`src/rtl/ram_arb_pkg.sv`:
```
`default_nettype none
// ============================================================================
// Module      : ram_arb_pkg
// Description : Shared types and constants for the two-master RAM arbiter.
//               FSM state encoding (one-hot), RAM access size codes and the
//               master count.
// Revision    : 1.0 - initial release
// ============================================================================
package ram_arb_pkg;

  localparam int NUM_MASTERS = 2;

  // One-hot arbiter states
  typedef enum logic [2:0] {
    S_IDLE = 3'b001,
    S_BUSY = 3'b010,
    S_DONE = 3'b100
  } arb_state_e;

  // Access size codes carried on the hb field
  localparam logic [1:0] HB_WORD = 2'b10;
  localparam logic [1:0] HB_HALF = 2'b01;
  localparam logic [1:0] HB_BYTE = 2'b00;

endpackage : ram_arb_pkg
`default_nettype wire

```
`src/rtl/ram_arb_rr.sv`:
```
`default_nettype none
// ============================================================================
// Module      : ram_arb_rr
// Description : Combinational two-way round-robin picker.
//               Ports:
//                 req    [1:0] in  request vector, bit n = master n
//                 last         in  index of the master granted last
//                 winner       out index of the selected master
//                 valid        out at least one request is pending
// Revision    : 1.0 - initial release
// ============================================================================
module ram_arb_rr
  import ram_arb_pkg::*;
(
  input  logic [NUM_MASTERS-1:0] req,
  input  logic                   last,
  output logic                   winner,
  output logic                   valid
);

  // A lone requester always wins; on a tie the master that was not
  // served last goes first.
  assign valid  = |req;
  assign winner = (&req) ? ~last : req[1];

endmodule : ram_arb_rr
`default_nettype wire

```
`src/rtl/ram_arbiter.sv`:
```
`default_nettype none
// ============================================================================
// Module      : ram_arbiter
// Description : Shares the single-port on-chip RAM between instruction fetch
//               (master 0) and the load/store unit (master 1) with
//               round-robin fairness and a no-grant watchdog.
//               Ports:
//                 clk_i, rst_ni            clock, synchronous active-low reset
//                 mX_req_i/addr_i/wdata_i/we_i/hb_i   master request bus
//                 mX_gnt_o / mX_err_o      completion / timeout pulse
//                 mX_rdata_o               RAM read data (broadcast)
//                 ram_ce_o/req_o/addr_o/wdata_o/we_o/hb_o  RAM request bus
//                 ram_gnt_i, ram_rdata_i   RAM grant / read data
// Revision    : 1.0 - initial release
// ============================================================================
module ram_arbiter
  import ram_arb_pkg::*;
#(
  parameter int unsigned TIMEOUT = 15
) (
  input  logic        clk_i,
  input  logic        rst_ni,
  // master 0 : instruction fetch
  input  logic        m0_req_i,
  input  logic [31:0] m0_addr_i,
  input  logic [31:0] m0_wdata_i,
  input  logic        m0_we_i,
  input  logic [1:0]  m0_hb_i,
  output logic        m0_gnt_o,
  output logic        m0_err_o,
  output logic [31:0] m0_rdata_o,
  // master 1 : load/store unit
  input  logic        m1_req_i,
  input  logic [31:0] m1_addr_i,
  input  logic [31:0] m1_wdata_i,
  input  logic        m1_we_i,
  input  logic [1:0]  m1_hb_i,
  output logic        m1_gnt_o,
  output logic        m1_err_o,
  output logic [31:0] m1_rdata_o,
  // RAM side
  output logic        ram_ce_o,
  output logic        ram_req_o,
  output logic [31:0] ram_addr_o,
  output logic [31:0] ram_wdata_o,
  output logic        ram_we_o,
  output logic [1:0]  ram_hb_o,
  input  logic        ram_gnt_i,
  input  logic [31:0] ram_rdata_i
);

  localparam int         CNT_W   = 8;
  localparam logic [CNT_W-1:0] C_CNT_LAST = CNT_W'(TIMEOUT - 1);

  arb_state_e       r_state;
  logic             r_owner;
  logic             r_last;
  logic [CNT_W-1:0] r_cnt;

  logic             w_winner;
  logic             w_valid;
  logic             w_busy;
  logic             w_timeout;
  logic             w_done;

  ram_arb_rr u_rr (
    .req    ({m1_req_i, m0_req_i}),
    .last   (r_last),
    .winner (w_winner),
    .valid  (w_valid)
  );

  assign w_busy    = (r_state == S_BUSY);
  assign w_timeout = (r_cnt == C_CNT_LAST);
  // A grant on the final count takes priority over the timeout.
  assign w_done    = ram_gnt_i | w_timeout;

  always_ff @(posedge clk_i) begin
    if (!rst_ni) begin
      r_state <= S_IDLE;
      r_owner <= 1'b0;
      r_last  <= 1'b1;   // master 0 wins the first tie
      r_cnt   <= '0;
    end else begin
      case (r_state)
        S_IDLE: begin
          if (w_valid) begin
            r_owner <= w_winner;
            r_cnt   <= '0;
            r_state <= S_BUSY;
          end
        end
        S_BUSY: begin
          r_cnt <= r_cnt + CNT_W'(1);
          if (w_done) begin
            r_last  <= r_owner;
            r_state <= S_DONE;
          end
        end
        // One dead cycle with the request bus low lets the RAM return
        // to its idle state before the next arbitration.
        S_DONE:  r_state <= S_IDLE;
        default: r_state <= S_IDLE;
      endcase
    end
  end

  // RAM request bus: driven from the owner's live inputs only while BUSY.
  always_comb begin
    ram_ce_o    = 1'b0;
    ram_req_o   = 1'b0;
    ram_addr_o  = '0;
    ram_wdata_o = '0;
    ram_we_o    = 1'b0;
    ram_hb_o    = '0;
    if (w_busy) begin
      ram_ce_o  = 1'b1;
      ram_req_o = 1'b1;
      if (r_owner) begin
        ram_addr_o  = m1_addr_i;
        ram_wdata_o = m1_wdata_i;
        ram_we_o    = m1_we_i;
        ram_hb_o    = m1_hb_i;
      end else begin
        ram_addr_o  = m0_addr_i;
        ram_wdata_o = m0_wdata_i;
        ram_we_o    = m0_we_i;
        ram_hb_o    = m0_hb_i;
      end
    end
  end

  // Completion is forwarded in the same cycle as the RAM grant.
  assign m0_gnt_o   = w_busy & ram_gnt_i & ~r_owner;
  assign m1_gnt_o   = w_busy & ram_gnt_i &  r_owner;
  assign m0_err_o   = w_busy & ~ram_gnt_i & w_timeout & ~r_owner;
  assign m1_err_o   = w_busy & ~ram_gnt_i & w_timeout &  r_owner;

  assign m0_rdata_o = ram_rdata_i;
  assign m1_rdata_o = ram_rdata_i;

endmodule : ram_arbiter
`default_nettype wire

```
`config.mk`:
```
export PLATFORM = asap7
export DESIGN_NAME = ram_arbiter
export DESIGN_NICKNAME = d
export VERILOG_FILES = /design/src/rtl/ram_arb_pkg.sv /design/src/rtl/ram_arb_rr.sv /design/src/rtl/ram_arbiter.sv
export SDC_FILE = /design/constraint.sdc
export NUM_CORES = 1
export LEC_CHECK = 0
export ABC_AREA = 1
export BUFFER_PORTS_ARGS = -buffer_cell BUFx2_ASAP7_75t_R
export CAP_MARGIN = 40
export CORE_MARGIN = 1
export CORE_UTILIZATION = 35
export CORNER = BC
export CTS_CLUSTER_DIAMETER = 30
export DETAILED_ROUTE_END_ITERATION = 12
export HOLD_SLACK_MARGIN = 10.0
export PLACE_DENSITY = 0.78
export SLEW_MARGIN = 25
export SYNTH_ARGS = -nofsm -noshare
export SYNTH_HDL_FRONTEND = slang
export SYNTH_SLANG_ARGS = --single-unit
```
`constraint.sdc`:
```
# times in ps, capacitances in fF
create_clock -name clk_i -period 152 [get_ports clk_i]
set_input_delay 15.2 -clock clk_i [delete_from_list [all_inputs] [get_ports clk_i]]
set_output_delay 15.2 -clock clk_i [all_outputs]
set_load 10 [all_outputs]
```
Yosys cells after proc, flatten, opt, wreduce, memory -nomap -nowiden
Cells that the tools add are included.
{"block": "totals", "output_inout_bits": 137, "register_bits": 13, "latch_bits": 0, "mem_bits_rw": 0, "romBits": 0, "memories": 0}
{"block": "classes", "n_eq_ne": 5, "n_bitwise": 11, "div": 0, "n_addsub": 1, "shift": 0, "mux": 15, "n_reduce_logical": 7, "mul": 0, "order_cmp": 0}
{"operator": "2-to-1 mux 32 bit", "n": 4}
{"operator": "one-hot mux 8 bit (2 select lines)", "n": 1}
{"operator": "AND reduction 2 bit", "n": 5}
{"operator": "adder 8 x 1 -> 8 bit, second input constant", "n": 1}
{"operator": "equality test 8 x 4 -> 1 bit, second input constant", "n": 1}
{"operator": "2-to-1 mux 8 bit", "n": 1}
{"operator": "bitwise AND 1 bit", "n": 7}
{"operator": "2-to-1 mux 3 bit", "n": 2}
{"operator": "one-hot mux 3 bit (2 select lines)", "n": 1}
{"operator": "2-to-1 mux 1 bit", "n": 4}
{"operator": "2-to-1 mux 2 bit", "n": 2}
{"operator": "inequality test 2 x 1 -> 1 bit, second input constant", "n": 2}
{"operator": "equality test 3 x 1 -> 1 bit, second input constant", "n": 1}
{"operator": "equality test 3 x 2 -> 1 bit, second input constant", "n": 1}
{"operator": "inverter 1 bit", "n": 3}
{"operator": "nonzero test 2 bit", "n": 1}
{"operator": "OR reduction 2 bit", "n": 1}
{"operator": "bitwise OR 1 bit", "n": 1}

Logic depth before layout (Yosys ltp)
Gate-level depths: netlist of the first run.
{"block": "depth", "ltp_word": 4, "depth_mapped": 7, "mapped_depth_nobuf": 7}

Cells and area by module
Synthesis of the first run repeated with hierarchy kept, for this count alone.
{"block": "unflattened", "hier_cells": 391, "area_unflattened_um2": 36.494}
{"mod": "ram_arbiter", "seq_area_each_um2": 3.791, "area_each_um2": 36.231, "n_inst": 1, "cells_each": 388}
{"mod": "ram_arb_rr", "seq_area_each_um2": 0.000, "area_each_um2": 0.262, "n_inst": 1, "cells_each": 3}

Worst setup path after synthesis of the first run
No wires, ideal clock.
{"block": "synth_path", "path_kind": "flip-flop to output port", "start": "register r_owner", "end": "output port m1_err_o", "path_buffers": 1, "setup_slack_ps": -11.5, "arrival_ps": 148.3, "stages_incl_launch_ff": 4, "path_cell_list": "DFFHQNx1 -> INVx1 -> BUFx2 -> AND4x1"}
{"block": "synth_between", "elab_chain_len": 1}
{"element": "start: declaration", "line": "ram_arbiter.sv:56", "rtl": "logic r_owner;"}
{"element": "start signal: assignment", "line": "ram_arbiter.sv:88", "rtl": "r_owner <= w_winner;"}
{"element": "bitwise AND 1 bit", "line": "ram_arbiter.sv:137", "rtl": "assign m1_err_o = w_busy & ~ram_gnt_i & w_timeout & r_owner;"}
{"element": "end: declaration", "line": "ram_arbiter.sv:39", "rtl": "output logic m1_err_o,"}
Every way passes these cells.

Worst setup path in the final report of the first run
{"block": "layout_path", "start": "register r_owner", "end": "output port ram_wdata_o[28]"}
{"block": "layout_between", "elab_chain_len": 2}
{"element": "2-to-1 mux 32 bit", "line": "ram_arbiter.sv:119", "rtl": "if (r_owner) begin"}
{"element": "2-to-1 mux 32 bit", "line": "ram_arbiter.sv:116", "rtl": "if (w_busy) begin"}
{"element": "end: declaration", "line": "ram_arbiter.sv:45", "rtl": "output logic [31:0] ram_wdata_o,"}
Every way passes these cells.

==> PnR_summary.wiki, run 1 <==
{| class="wikitable"
! Metric !! Value
|-
| Final Hold Viols || 0
|-
| Wire length of the first global-routing pass || 2020 um
|-
| Setup tns final || -3436 ps
|-
| Depth of the worst register-to-register path || 8
|-
| Failing checks || negative setup slack
|-
| Initial core utilization || 36.2%
|-
| Syn Area/Cell || 0.101 um2
|-
| H-tree depth reported by CTS || 1
|-
| DRC viols || 0
|-
| Clock slew seen by the registers of the worst setup and hold paths || between 15 and 20 ps
|-
| Number of register bits inferred by synthesis || 13
|-
| CTS tree || done
|-
| Top cell type's share of synthesized area || 19.4%
|-
| Largest vdd supply drop || a little over 5 mV
|-
| Total number of placement rows || 38
|-
| Most frequent cells in the layout || BUFx2, AND2x2, AO21x1
|-
| Number of buffers added by the clock tree synthesis step || 3
|-
| Post-DP HPWL || ~950 um
|-
| Endpoint of the worst register-to-register path || r_last
|-
| Endpoint class of the critical path || primary output
|-
| Final standard cell utilization of the core || 59.9%
|-
| Via Count || 3911
|-
| Final-layout worst hold slack || between 10 and 15 ps
|-
| Antenna-violating nets left || 0
|-
| Pin count of the biggest net entering global routing || 24
|-
| Average wire per standard cell || 2.15 um
|-
| Transition time of the tightest slew-check pin || 56.7 ps
|-
| Slack of the critical path || -54.5 ps
|-
| Number of max-slew violations in the final report || 0
|-
| Area Growth Syn to Fin || 65.2%
|-
| Outcome || complete, but fails checks
|-
| Maximum buffer depth of the clock tree || 2
|-
| Cell Area, Synth || 39.2 um2
|-
| Source of the worst hold timing path || m1_req_i
|-
| Part of the Yosys area used for sequential elements || 9.68%
|-
| Placer Congestion || ~0.56
|-
| Number of warnings reported in the yosys synthesis log || 1
|-
| M3 wirelength from detailed routing || 592 um
|-
| Core box area || about 110 um2
|-
| Req. time, crit path || around 140 ps
|-
| Via density per instance || 6.23
|-
| Nets@finish || 724
|-
| Critical Path Source Type || register
|-
| Critical path start-end classification || reg -> out
|-
| Ports || 308
|-
| Biggest area consumer among synthesized cells || AND2x2
|-
| Final setup vio count || 81
|-
| Vias in the first global route || ~3800
|-
| Worst-case hold path end point || r_owner
|-
| Clock sink count || 13
|-
| Count of inserted antenna diode cells || 0
|-
| Floorplan die width || between 10 and 15 um
|-
| Final min period || 207 ps
|-
| Die Y-Extent || 12.6 um
|-
| Leading post-synthesis cells by cell area || AND2x2, AND2x4, AO21x1
|-
| Ratio of cells with drive above 1 in the final layout || 74.3%
|-
| Maxcap violations || 0
|-
| Fin crit share || 136%
|-
| DRT iter0 DRCs || 77
|-
| Cells after synthesis || 388
|-
| Slack of the worst reg-to-reg path || -10 ps
|-
| Post-synth net total || 559
|-
| Register area || 3.81 um2
|-
| Most frequent standard cell in the layout excluding fill and tap cells || BUFx2
|-
| Worst path arrival time || about 190 ps
|-
| Largest fanout on the critical path || 22
|-
| Fillcell total || 474
|-
| All-layer global routing usage || a little under 10%
|-
| Unique cell type count in the Yosys netlist || 22
|-
| Setup repair after global routing missed its margin || true
|-
| Wl on M2 || 475 um
|-
| Routed wire length on M4 || 141 um
|-
| Sum of routed wire length over all layers || about 1300 um
|-
| Max Clock Skew || 2.32 ps
|-
| Master cell of the clock root buffer || BUFx2
|-
| Overall overflow remaining after global route || 0
|-
| Launching point of the worst reg2reg path || r_state[1]
|-
| Total iterations of the first detailed-routing run || 3
|-
| Worst hold path class || in -> reg
|-
| Fmax || 4840 MHz
|-
| Clock latency at the later pin of the worst-skew pair || 31 ps
|-
| Leakage power of the design || around 61 nW
|-
| Hold Path Cell Cnt || 4
|-
| Power density of the placed cells || 12500 mW/mm2
|-
| Area taken by multi-input logic gates || around 29 um2
|-
| Max_slew headroom || ~82%
|-
| Count of buffers from port buffering || between 200 and 250
|-
| Total die area || ~160 um2
|}
flip-flops by register name (all words and copies together) (netlist names):
name	cells
r_cnt	8
r_owner	1
r_state	3
r_last	1
synthesized netlist by cell type:
library cell,n
AND3x1,5
BUFx2,80
OR2x2,1
BUFx6f,7
BUFx12f,1
AND4x1,2
AOI21x1,9
OAI21x1,4
NAND3x1,3
AOI211x1,1
INVx2,3
NAND2x1,18
INVx1,14
DFFHQNx1,13
NAND2x2,2
AOI22x1,1
NOR2x1,11
AO21x1,71
AND2x2,87
AND2x4,50
BUFx3,2
OA21x2,3
power breakdown:
part	internal (mW)	switching, mW	leakage (nW)
Clock	0.0350	0.0431	0.174
Sequential	0.135	0.00384	2.11
Combinational	0.326	0.262	58.6
metrics by stage:
stage / power (mW) / worst slack (ps) / cell area (um2) / std cells
3_5_place_dp: 0.605 / -27.2 / 51.4 / 599
3_3_place_gp: 0.600 / -25.7 / 51.4 / 599
2_1_floorplan: 0.648 / -4.08 / 39.6 / 388
6_report: 0.806 / -54.5 / 64.7 / 628
4_1_cts: 0.785 / -50.5 / 62.5 / 621
5_1_grt: 0.829 / -59.1 / 64.7 / 628
cell families (layout without fill, tap and decap cells):
| kind of cell | Yosys count | after routing | share of synthesized area, % |
|---|---|---|---|
| AO/OA/AOI/OAI | 89 | 89 | 21.3 |
| AND/OR/NAND/NOR | 179 | 179 | 48.4 |
| flip-flops | 13 | 13 | 9.68 |
| buffers and inverters | 107 | 271 | 20.6 |
worst max-delay path by stage:
stage	start	end	depth (start not counted)
6_report	r_owner	ram_wdata_o[28]	6
5_1_grt	r_owner	ram_addr_o[19]	5
4_1_cts	r_owner	ram_addr_o[13]	6
3_5_place_dp	r_owner	ram_addr_o[13]	6
3_3_place_gp	r_owner	ram_addr_o[14]	6
2_1_floorplan	r_state[1]	ram_addr_o[25]	5
what timing repair did:
item	in CTS	in global routing
pin swaps	13	8
cloned	8	2
hold endpoints to repair	6	0
setup buffers	8	7
gates resized for setup	245	27
endpoints found under the setup margin	80	82
hold buffers	2	0
per-layer routing:
metal | track usage (%) | vias up
M7 | 0 | -
M1 | - | 1486
M3 | 18.4 | 296
M4 | 3.70 | 180
M6 | 1.33 | 6
M5 | 4.33 | 37
M2 | 20.1 | 1906
area by class of cell:
cell class                      instances  share of cell area, %
Multi-Input combinational cell        268                   44.5
Timing Repair Buffer                  250                   44.3
Sequential cell                        13                   5.88
Tap cell                               76                   3.43
Inverter                               17                   1.40
Clock buffer                            4                  0.451
critical path: stages, from the launching register on:
cell      delay (ps)
DFFHQNx2          52
BUFx6f            20
BUFx12f           16
AND2x2            17
AO21x1            19
AND2x4            16
BUFx6f            15
Note: power is estimated with default switching activity, not from simulation.
==> run 2: changes to the inputs <==
--- a/config.mk
+++ b/config.mk
@@ -9,12 +9,12 @@
 export BUFFER_PORTS_ARGS = -buffer_cell BUFx2_ASAP7_75t_R
 export CAP_MARGIN = 40
 export CORE_MARGIN = 1
-export CORE_UTILIZATION = 35
+export CORE_UTILIZATION = 39
 export CORNER = BC
 export CTS_CLUSTER_DIAMETER = 30
 export DETAILED_ROUTE_END_ITERATION = 12
 export HOLD_SLACK_MARGIN = 10.0
-export PLACE_DENSITY = 0.78
+export PLACE_DENSITY = 0.83
 export SLEW_MARGIN = 25
 export SYNTH_ARGS = -nofsm -noshare
 export SYNTH_HDL_FRONTEND = slang
==> constraint.sdc (replaced) <==
# times in ps, capacitances in fF
create_clock -name clk_i -period 192 [get_ports clk_i]
set_input_delay 19.2 -clock clk_i [delete_from_list [all_inputs] [get_ports clk_i]]
set_output_delay 19.2 -clock clk_i [all_outputs]
set_load 10 [all_outputs]
==> run 2 against run 1 <==
Effect of this change: largest cell class unchanged; first-iteration DRC count shrank 45%; clock skew shrank 0.26 ps; core utilization grew 0.29 points; critical endpoint is now ram_addr_o[0]; critical path type unchanged; the run still ends with negative setup slack unresolved; largest power group unchanged.
==> PnR_summary.wiki, run 2 (synthesis results as in run 1) <==
{| class="wikitable"
! Metric !! Value
|-
| Outcome || complete, but fails checks (unchanged)
|-
| Start point of the critical path || r_owner (unchanged)
|-
| Initial core utilization || 40.3% (was 36.2%)
|-
| Via Count || 3811 (was 3911)
|-
| Fin crit share || 106%
|-
| Final setup vio count || 70 (was 81)
|-
| Most frequent cells in the layout || BUFx2, AND2x2, AO21x1 (unchanged)
|-
| Critical Path Source Type || register (unchanged)
|-
| Floorplan die width || 12.0 um (was 12.6 um)
|-
| Clock slew seen by the registers of the worst setup and hold paths || 18 ps (was 17 ps)
|-
| Clock sink count || 13 (unchanged)
|-
| Total number of placement rows || 36 (was 38)
|-
| DRC viols || 0 (unchanged)
|-
| Maximum buffer depth of the clock tree || 2 (unchanged)
|-
| Register area || 3.81 um2 (unchanged)
|-
| Master cell of the clock root buffer || BUFx2 (unchanged)
|-
| Kind of cell adding the most delay to the critical path || buffers and inverters (unchanged)
|-
| Die Y-Extent || 12.0 um (was 12.6 um)
|-
| Sum of routed wire length over all layers || 1270 um (was 1350 um)
|-
| Launching point of the worst reg2reg path || r_state[1] (unchanged)
|-
| Slack of the critical path || -12.1 ps (was -54.5 ps)
|-
| Cells traversed along the worst timing path || BUFx6f > INVx6 > BUFx12f > AO21x1 > AND2x4 > BUFx4f (was BUFx6f > BUFx12f > AND2x2 > AO21x1 > AND2x4 > BUFx6f)
|-
| CTS tree || done (unchanged)
|-
| Vias in the first global route || 3779 (was 3793)
|-
| Area taken by multi-input logic gates || 27.5 um2 (was 28.8 um2)
|-
| Number of max-slew violations in the final report || 0 (unchanged)
|-
| Via density per instance || 6.28 (was 6.23)
|-
| Setup repair after global routing missed its margin || true (unchanged)
|-
| Top flop regs || r_cnt: 8 flops, r_state: 3 flops (unchanged)
|-
| Average wire per standard cell || 2.09 um (was 2.15 um)
|-
| Critical path start-end classification || reg -> out (unchanged)
|-
| Failing checks || negative setup slack (unchanged)
|-
| Total iterations of the first detailed-routing run || 2 (was 3)
|-
| Largest fanout on the critical path || 16 (was 22)
|-
| DRT iter0 DRCs || 42 (was 77)
|-
| Area Growth Syn to Fin || 49.2% (was 65.2%)
|-
| Final min period || 204 ps
|-
| Number of buffers added by the clock tree synthesis step || 3 (unchanged)
|-
| All-layer global routing usage || 10.1% (was 9.65%)
|-
| Max Clock Skew || 2.06 ps (was 2.32 ps)
|-
| Worst path arrival time || 185 ps (was 191 ps)
|-
| Count of buffers from port buffering || 211 (unchanged)
|-
| Antenna-violating nets left || 0 (unchanged)
|-
| Fillcell total || 462 (was 474)
|-
| Leakage power of the design || 51.2 nW (was 60.9 nW)
|-
| Ports || 308 (unchanged)
|-
| Ratio of cells with drive above 1 in the final layout || 72.1% (was 74.3%)
|-
| CP max stage delay || 47 ps (was 52 ps)
|-
| Number of placed instances, taps included || 591 (was 599)
|-
| Max reg flops || 8 (unchanged)
|-
| H-tree depth reported by CTS || 1 (unchanged)
|-
| Count of inserted antenna diode cells || 0 (unchanged)
|-
| Post-DP HPWL || 967 um (was 951 um)
|-
| Wire length of the first global-routing pass || 1930 um (was 2020 um)
|-
| Endpoint class of the critical path || primary output (unchanged)
|-
| Total die area || 144 um2 (was 158 um2)
|-
| Slowest cell on crit path || DFFHQNx2 (unchanged)
|-
| Total power || 0.622 mW (was 0.806 mW)
|-
| Req. time, crit path || 173 ps (was 137 ps)
|-
| Max_slew headroom || 82.7% (was 82.3%)
|-
| Fmax || between 4000 and 5000 MHz
|-
| Most frequent standard cell in the layout excluding fill and tap cells || BUFx2 (unchanged)
|-
| Pin count of the biggest net entering global routing || 29 (was 24)
|-
| Post-route insts no fill || 607 (was 628)
|-
| Top register by number of flip-flops || r_cnt (unchanged)
|-
| Transition time of the tightest slew-check pin || 55.4 ps (was 56.7 ps)
|-
| Bufs and invs on worst path || 4 (was 3)
|-
| Power density of the placed cells || 10700 mW/mm2 (was 12500 mW/mm2)
|-
| Overall overflow remaining after global route || 0 (unchanged)
|-
| Core box area || 97.1 um2 (was 108 um2)
|-
| Placer Congestion || 0.556 (was 0.557)
|-
| Source of the worst hold timing path || m1_req_i (unchanged)
|-
| Clock latency at the later pin of the worst-skew pair || 31 ps (about the same)
|-
| Nets@finish || 707 (was 724)
|-
| Final Hold Viols || 0 (unchanged)
|-
| Maxcap violations || 0 (unchanged)
|-
| Worst hold path class || in -> reg (unchanged)
|-
| Largest vdd supply drop || 3.47 mV (was 5.17 mV)
|}
## run 2: changes by cell type in the layout (fill, tap and decap cells not counted), sizes merged
cell and change:
BUF -17
## run 2: cell type report
cell class                      instances  area share, %
Inverter                               17           1.47
Tap cell                               72           3.59
Multi-Input combinational cell        268           47.1
Clock buffer                            4          0.774
Timing Repair Buffer                  233           40.5
Sequential cell                        13           6.51
## run 2: metal layers
layer  track usage (%)  wire (um)  vias to the layer above
M5                5.84        142                       52
M7                   0          0                        -
M3                19.0        538                      316
M2                20.8        427                     1815
M4                2.96        136                      175
M6                1.76         23                        0
M1                   -          -                     1453
## run 2: what timing repair did
| action | in CTS | in global routing |
|---|---|---|
| gates resized for setup | 203 | 29 |
| hold buffers | 2 | 0 |
| pin swaps | 10 | 1 |
| hold endpoints to repair | 2 | 0 |
| gates cloned | 6 | 0 |
| setup buffers | 3 | 1 |
| endpoints found under the setup margin | 71 | 73 |
## run 2: final timing paths
check                                      to  slack [ps]  cells after the start
worst max-delay path            ram_addr_o[0]         -12                      6
worst min-delay path                  r_owner          16                      4
worst max register to register         r_last          31                      7
worst min register to register       r_cnt[2]          41                      1
## run 2: report_power, final
group	switching (mW)	internal, mW
clock network	0.0350	0.0560
registers	0.00261	0.107
logic	0.196	0.226
total	0.234	0.389
## run 2: worst min-delay path, stage by stage
cell	delay, ps
BUFx2	12
NAND2x1	8
AO21x1	12
AOI21x1	6
## run 2: stage by stage
| stage | TNS, ps | setup slack [ps] | area [um2] | util [%] | hold slack [ps] |
|---|---|---|---|---|---|
| 2_1_floorplan | 0 | 24.5 | 39.2 | - | 28.7 |
| 3_3_place_gp | 0 | 14.7 | 50.5 | 52.1 | 38.7 |
| 3_5_place_dp | 0 | 9.21 | 50.5 | 52.1 | 38.7 |
| 4_1_cts | -389 | -8.25 | 57.3 | 59.1 | 16.1 |
| 5_1_grt | -938 | -17.4 | 58.4 | 60.2 | 16.1 |
| 6_report | -530 | -12.1 | 58.4 | 60.2 | 16.4 |
==> run 3: changes to the inputs <==
--- a/config.mk
+++ b/config.mk
@@ -14,7 +14,7 @@
 export CTS_CLUSTER_DIAMETER = 30
 export DETAILED_ROUTE_END_ITERATION = 12
 export HOLD_SLACK_MARGIN = 10.0
-export PLACE_DENSITY = 0.83
+export PLACE_DENSITY = 0.81
 export SLEW_MARGIN = 25
 export SYNTH_ARGS = -nofsm -noshare
 export SYNTH_HDL_FRONTEND = slang
==> run 3 against run 2 <==
Effect of this change: the run still ends with negative setup slack unresolved; routed wire length up 0.24%; sequential power hardly changed; worst setup slack better by 1.8 ps; total power decreased by 1.2%; register-to-register slack worse by 8 ps; critical path type unchanged; non-clock buffer count increased by 8; fmax increased by 0.87%; critical path depth stayed put.
==> PnR_summary.wiki, run 3 (synthesis results as in run 1) <==
{| class="wikitable"
! Metric !! Value
|-
| Slack of the worst reg-to-reg path || 23 ps (was 31 ps)
|-
| Req. time, crit path || 173 ps (about the same)
|-
| Fmax || 4940 MHz (was 4900 MHz)
|-
| Worst hold path class || in -> reg (unchanged)
|-
| Post-DP HPWL || 959 um (was 967 um)
|-
| Endpoint class of the critical path || primary output (unchanged)
|-
| Top flop regs || r_cnt: 8 flops, r_state: 3 flops (unchanged)
|-
| DRC viols || 0 (unchanged)
|-
| Die Y-Extent || 12.0 um (unchanged)
|-
| Initial core utilization || 40.3% (unchanged)
|-
| Count of inserted antenna diode cells || 0 (unchanged)
|-
| Clock latency at the later pin of the worst-skew pair || 31 ps (about the same)
|-
| Worst path arrival time || 183 ps (was 185 ps)
|-
| Final min period || 202 ps (was 204 ps)
|-
| Endpoint of the worst register-to-register path || r_last (unchanged)
|-
| Top register by number of flip-flops || r_cnt (unchanged)
|-
| Routed wire length on M4 || 119 um (was 136 um)
|-
| Switching fraction of total power || 38.9% (was 37.6%)
|-
| Most frequent standard cell in the layout excluding fill and tap cells || BUFx2 (unchanged)
|-
| Clock network power share || 10.2% (was 14.6%)
|-
| Ports || 308 (unchanged)
|-
| Maximum buffer depth of the clock tree || 2 (unchanged)
|-
| Count of buffers from port buffering || 211 (unchanged)
|-
| M3 wirelength from detailed routing || 560 um (was 538 um)
|-
| Area Growth Syn to Fin || 56.0% (was 49.2%)
|-
| Master cell of the clock root buffer || BUFx2 (unchanged)
|-
| Max reg flops || 8 (unchanged)
|-
| Cell-internal power || 0.375 mW (was 0.389 mW)
|-
| Relative contribution of combinational cells to total power || 72.0% (was 67.8%)
|-
| Top routing layer in use || M6 (unchanged)
|-
| H-tree depth reported by CTS || 1 (unchanged)
|-
| Floorplan die width || 12.0 um (unchanged)
|-
| DRT iter0 DRCs || 54 (was 42)
|-
| Most frequent cells in the layout || BUFx2, AND2x2, AO21x1 (unchanged)
|-
| Clock sink count || 13 (unchanged)
|-
| Failing checks || negative setup slack (unchanged)
|-
| CTS tree || done (unchanged)
|-
| Transition time of the tightest slew-check pin || 56.7 ps (was 55.4 ps)
|-
| Wl on M2 || 452 um (was 427 um)
|-
| Maxcap violations || 0 (unchanged)
|-
| Vias in the first global route || 3821 (was 3779)
|-
| Final setup vio count || 68 (was 70)
|-
| Clock slew seen by the registers of the worst setup and hold paths || 17 ps (was 18 ps)
|-
| Placer Congestion || 0.570 (was 0.556)
|-
| Total power || 0.615 mW (was 0.622 mW)
|-
| Via Count || 3816 (was 3811)
|-
| Hold Path Cell Cnt || 4 (unchanged)
|-
| Worst-case hold path end point || r_owner (unchanged)
|-
| Overall overflow remaining after global route || 0 (unchanged)
|-
| Core box area || 97.1 um2 (unchanged)
|-
| Max_slew headroom || 82.3% (was 82.7%)
|-
| Nets@finish || 715 (was 707)
|-
| Leakage power of the design || 55.8 nW (was 51.2 nW)
|-
| Power density of the placed cells || 10100 mW/mm2 (was 10700 mW/mm2)
|-
| Critical Path Source Type || register (unchanged)
|-
| Depth of the worst register-to-register path || 8 (was 7)
|-
| Via density per instance || 6.20 (was 6.28)
|-
| All-layer global routing usage || 9.64% (was 10.1%)
|-
| Largest vdd supply drop || 2.77 mV (was 3.47 mV)
|-
| Largest fanout on the critical path || 13 (was 16)
|-
| Fin crit share || 105% (was 106%)
|-
| Final Hold Viols || 0 (unchanged)
|-
| Total iterations of the first detailed-routing run || 2 (unchanged)
|-
| Setup repair after global routing missed its margin || true (unchanged)
|-
| Max Clock Skew || 2.11 ps (was 2.06 ps)
|-
| Final-layout worst hold slack || 15.6 ps (was 16.4 ps)
|-
| Share of power burned in registers || 17.8% (was 17.6%)
|-
| Wire length of the first global-routing pass || 1860 um (was 1930 um)
|-
| Number of buffers added by the clock tree synthesis step || 3 (unchanged)
|-
| Ratio of cells with drive above 1 in the final layout || 72.4% (was 72.1%)
|-
| Total number of placement rows || 36 (unchanged)
|-
| Pin count of the biggest net entering global routing || 26 (was 29)
|-
| Antenna-violating nets left || 0 (unchanged)
|-
| Number of max-slew violations in the final report || 0 (unchanged)
|-
| Total die area || 144 um2 (unchanged)
|-
| Source of the worst hold timing path || m1_req_i (unchanged)
|-
| Outcome || complete, but fails checks (unchanged)
|-
| Sum of routed wire length over all layers || 1270 um (about the same)
|-
| Launching point of the worst reg2reg path || r_state[1] (unchanged)
|-
| Slack of the critical path || -10.4 ps (was -12.1 ps)
|-
| Post-place setup slack || 11.1 ps (was 9.21 ps)
|-
| NetSw || 0.239 mW (was 0.234 mW)
|-
| Critical path start-end classification || reg -> out (unchanged)
|-
| Average wire per standard cell || 2.07 um (was 2.09 um)
|}
==> run 3: layout make-up <==
type,count,area [um2]
multi-input combinational,268,28.2
timing repair buffer,241,25.8
fill,467,36.0
inverter,17,0.860
sequential,13,3.79
tap,72,2.10
clock buffer,4,0.292
==> run 3: worst max-delay path: stages (launching register included) <==
cell and delay [ps]:
DFFHQNx1 45, BUFx6f 20, BUFx12f 15, AND2x4 18
AO21x1 17, AND2x4 16, BUFx12f 14
==> run 3: timing repair <==
action                     4_1_cts  5_1_grt
hold endpoints to repair         2        0
pin swaps                       10       16
setup buffers                    6        1
cloned                           4        2
gates resized for setup        183       76
setup endpoints to repair       71       71
hold buffers                     2        0
==> run 3: through the flow <==
stage                     setup TNS, ps  instance area, um2  cells  utilization [%]
final                              -423                61.1    615             62.9
after CTS                          -475                56.9    612             58.6
after floorplan                       0                39.2    388                -
after global placement                0                51.1    596             52.6
after global routing               -829                61.1    615             62.9
after detailed placement              0                51.1    596             52.6
==> run 3: worst max-delay path by stage <==
stage / from / slack, ps / cells past startpoint / endpoint
2_1_floorplan: r_owner / 24 / 3 / m1_err_o
5_1_grt: r_owner / -16 / 6 / ram_wdata_o[27]
6_report: r_owner / -10 / 6 / ram_addr_o[6]
3_5_place_dp: r_state[1] / 11 / 5 / ram_wdata_o[15]
4_1_cts: r_owner / -11 / 6 / ram_wdata_o[3]
3_3_place_gp: r_state[1] / 12 / 5 / ram_wdata_o[28]
==> run 3: power by group through the flow <==
stage	combinational (mW)	clock, mW	sequential (mW)
floorplan	0.397	0	0.113
global placement	0.364	0	0.113
detailed placement	0.368	0	0.113
CTS	0.410	0.0621	0.109
global route	0.456	0.0656	0.109
finish	0.443	0.0628	0.109
==> run 3: layer usage <==
metal  up-vias  GRT usage [%]
M6           0          0.818
M4         185           2.72
M3         303           18.5
M7           -              0
M2        1826           20.1
M5          33           5.44
M1        1469              -
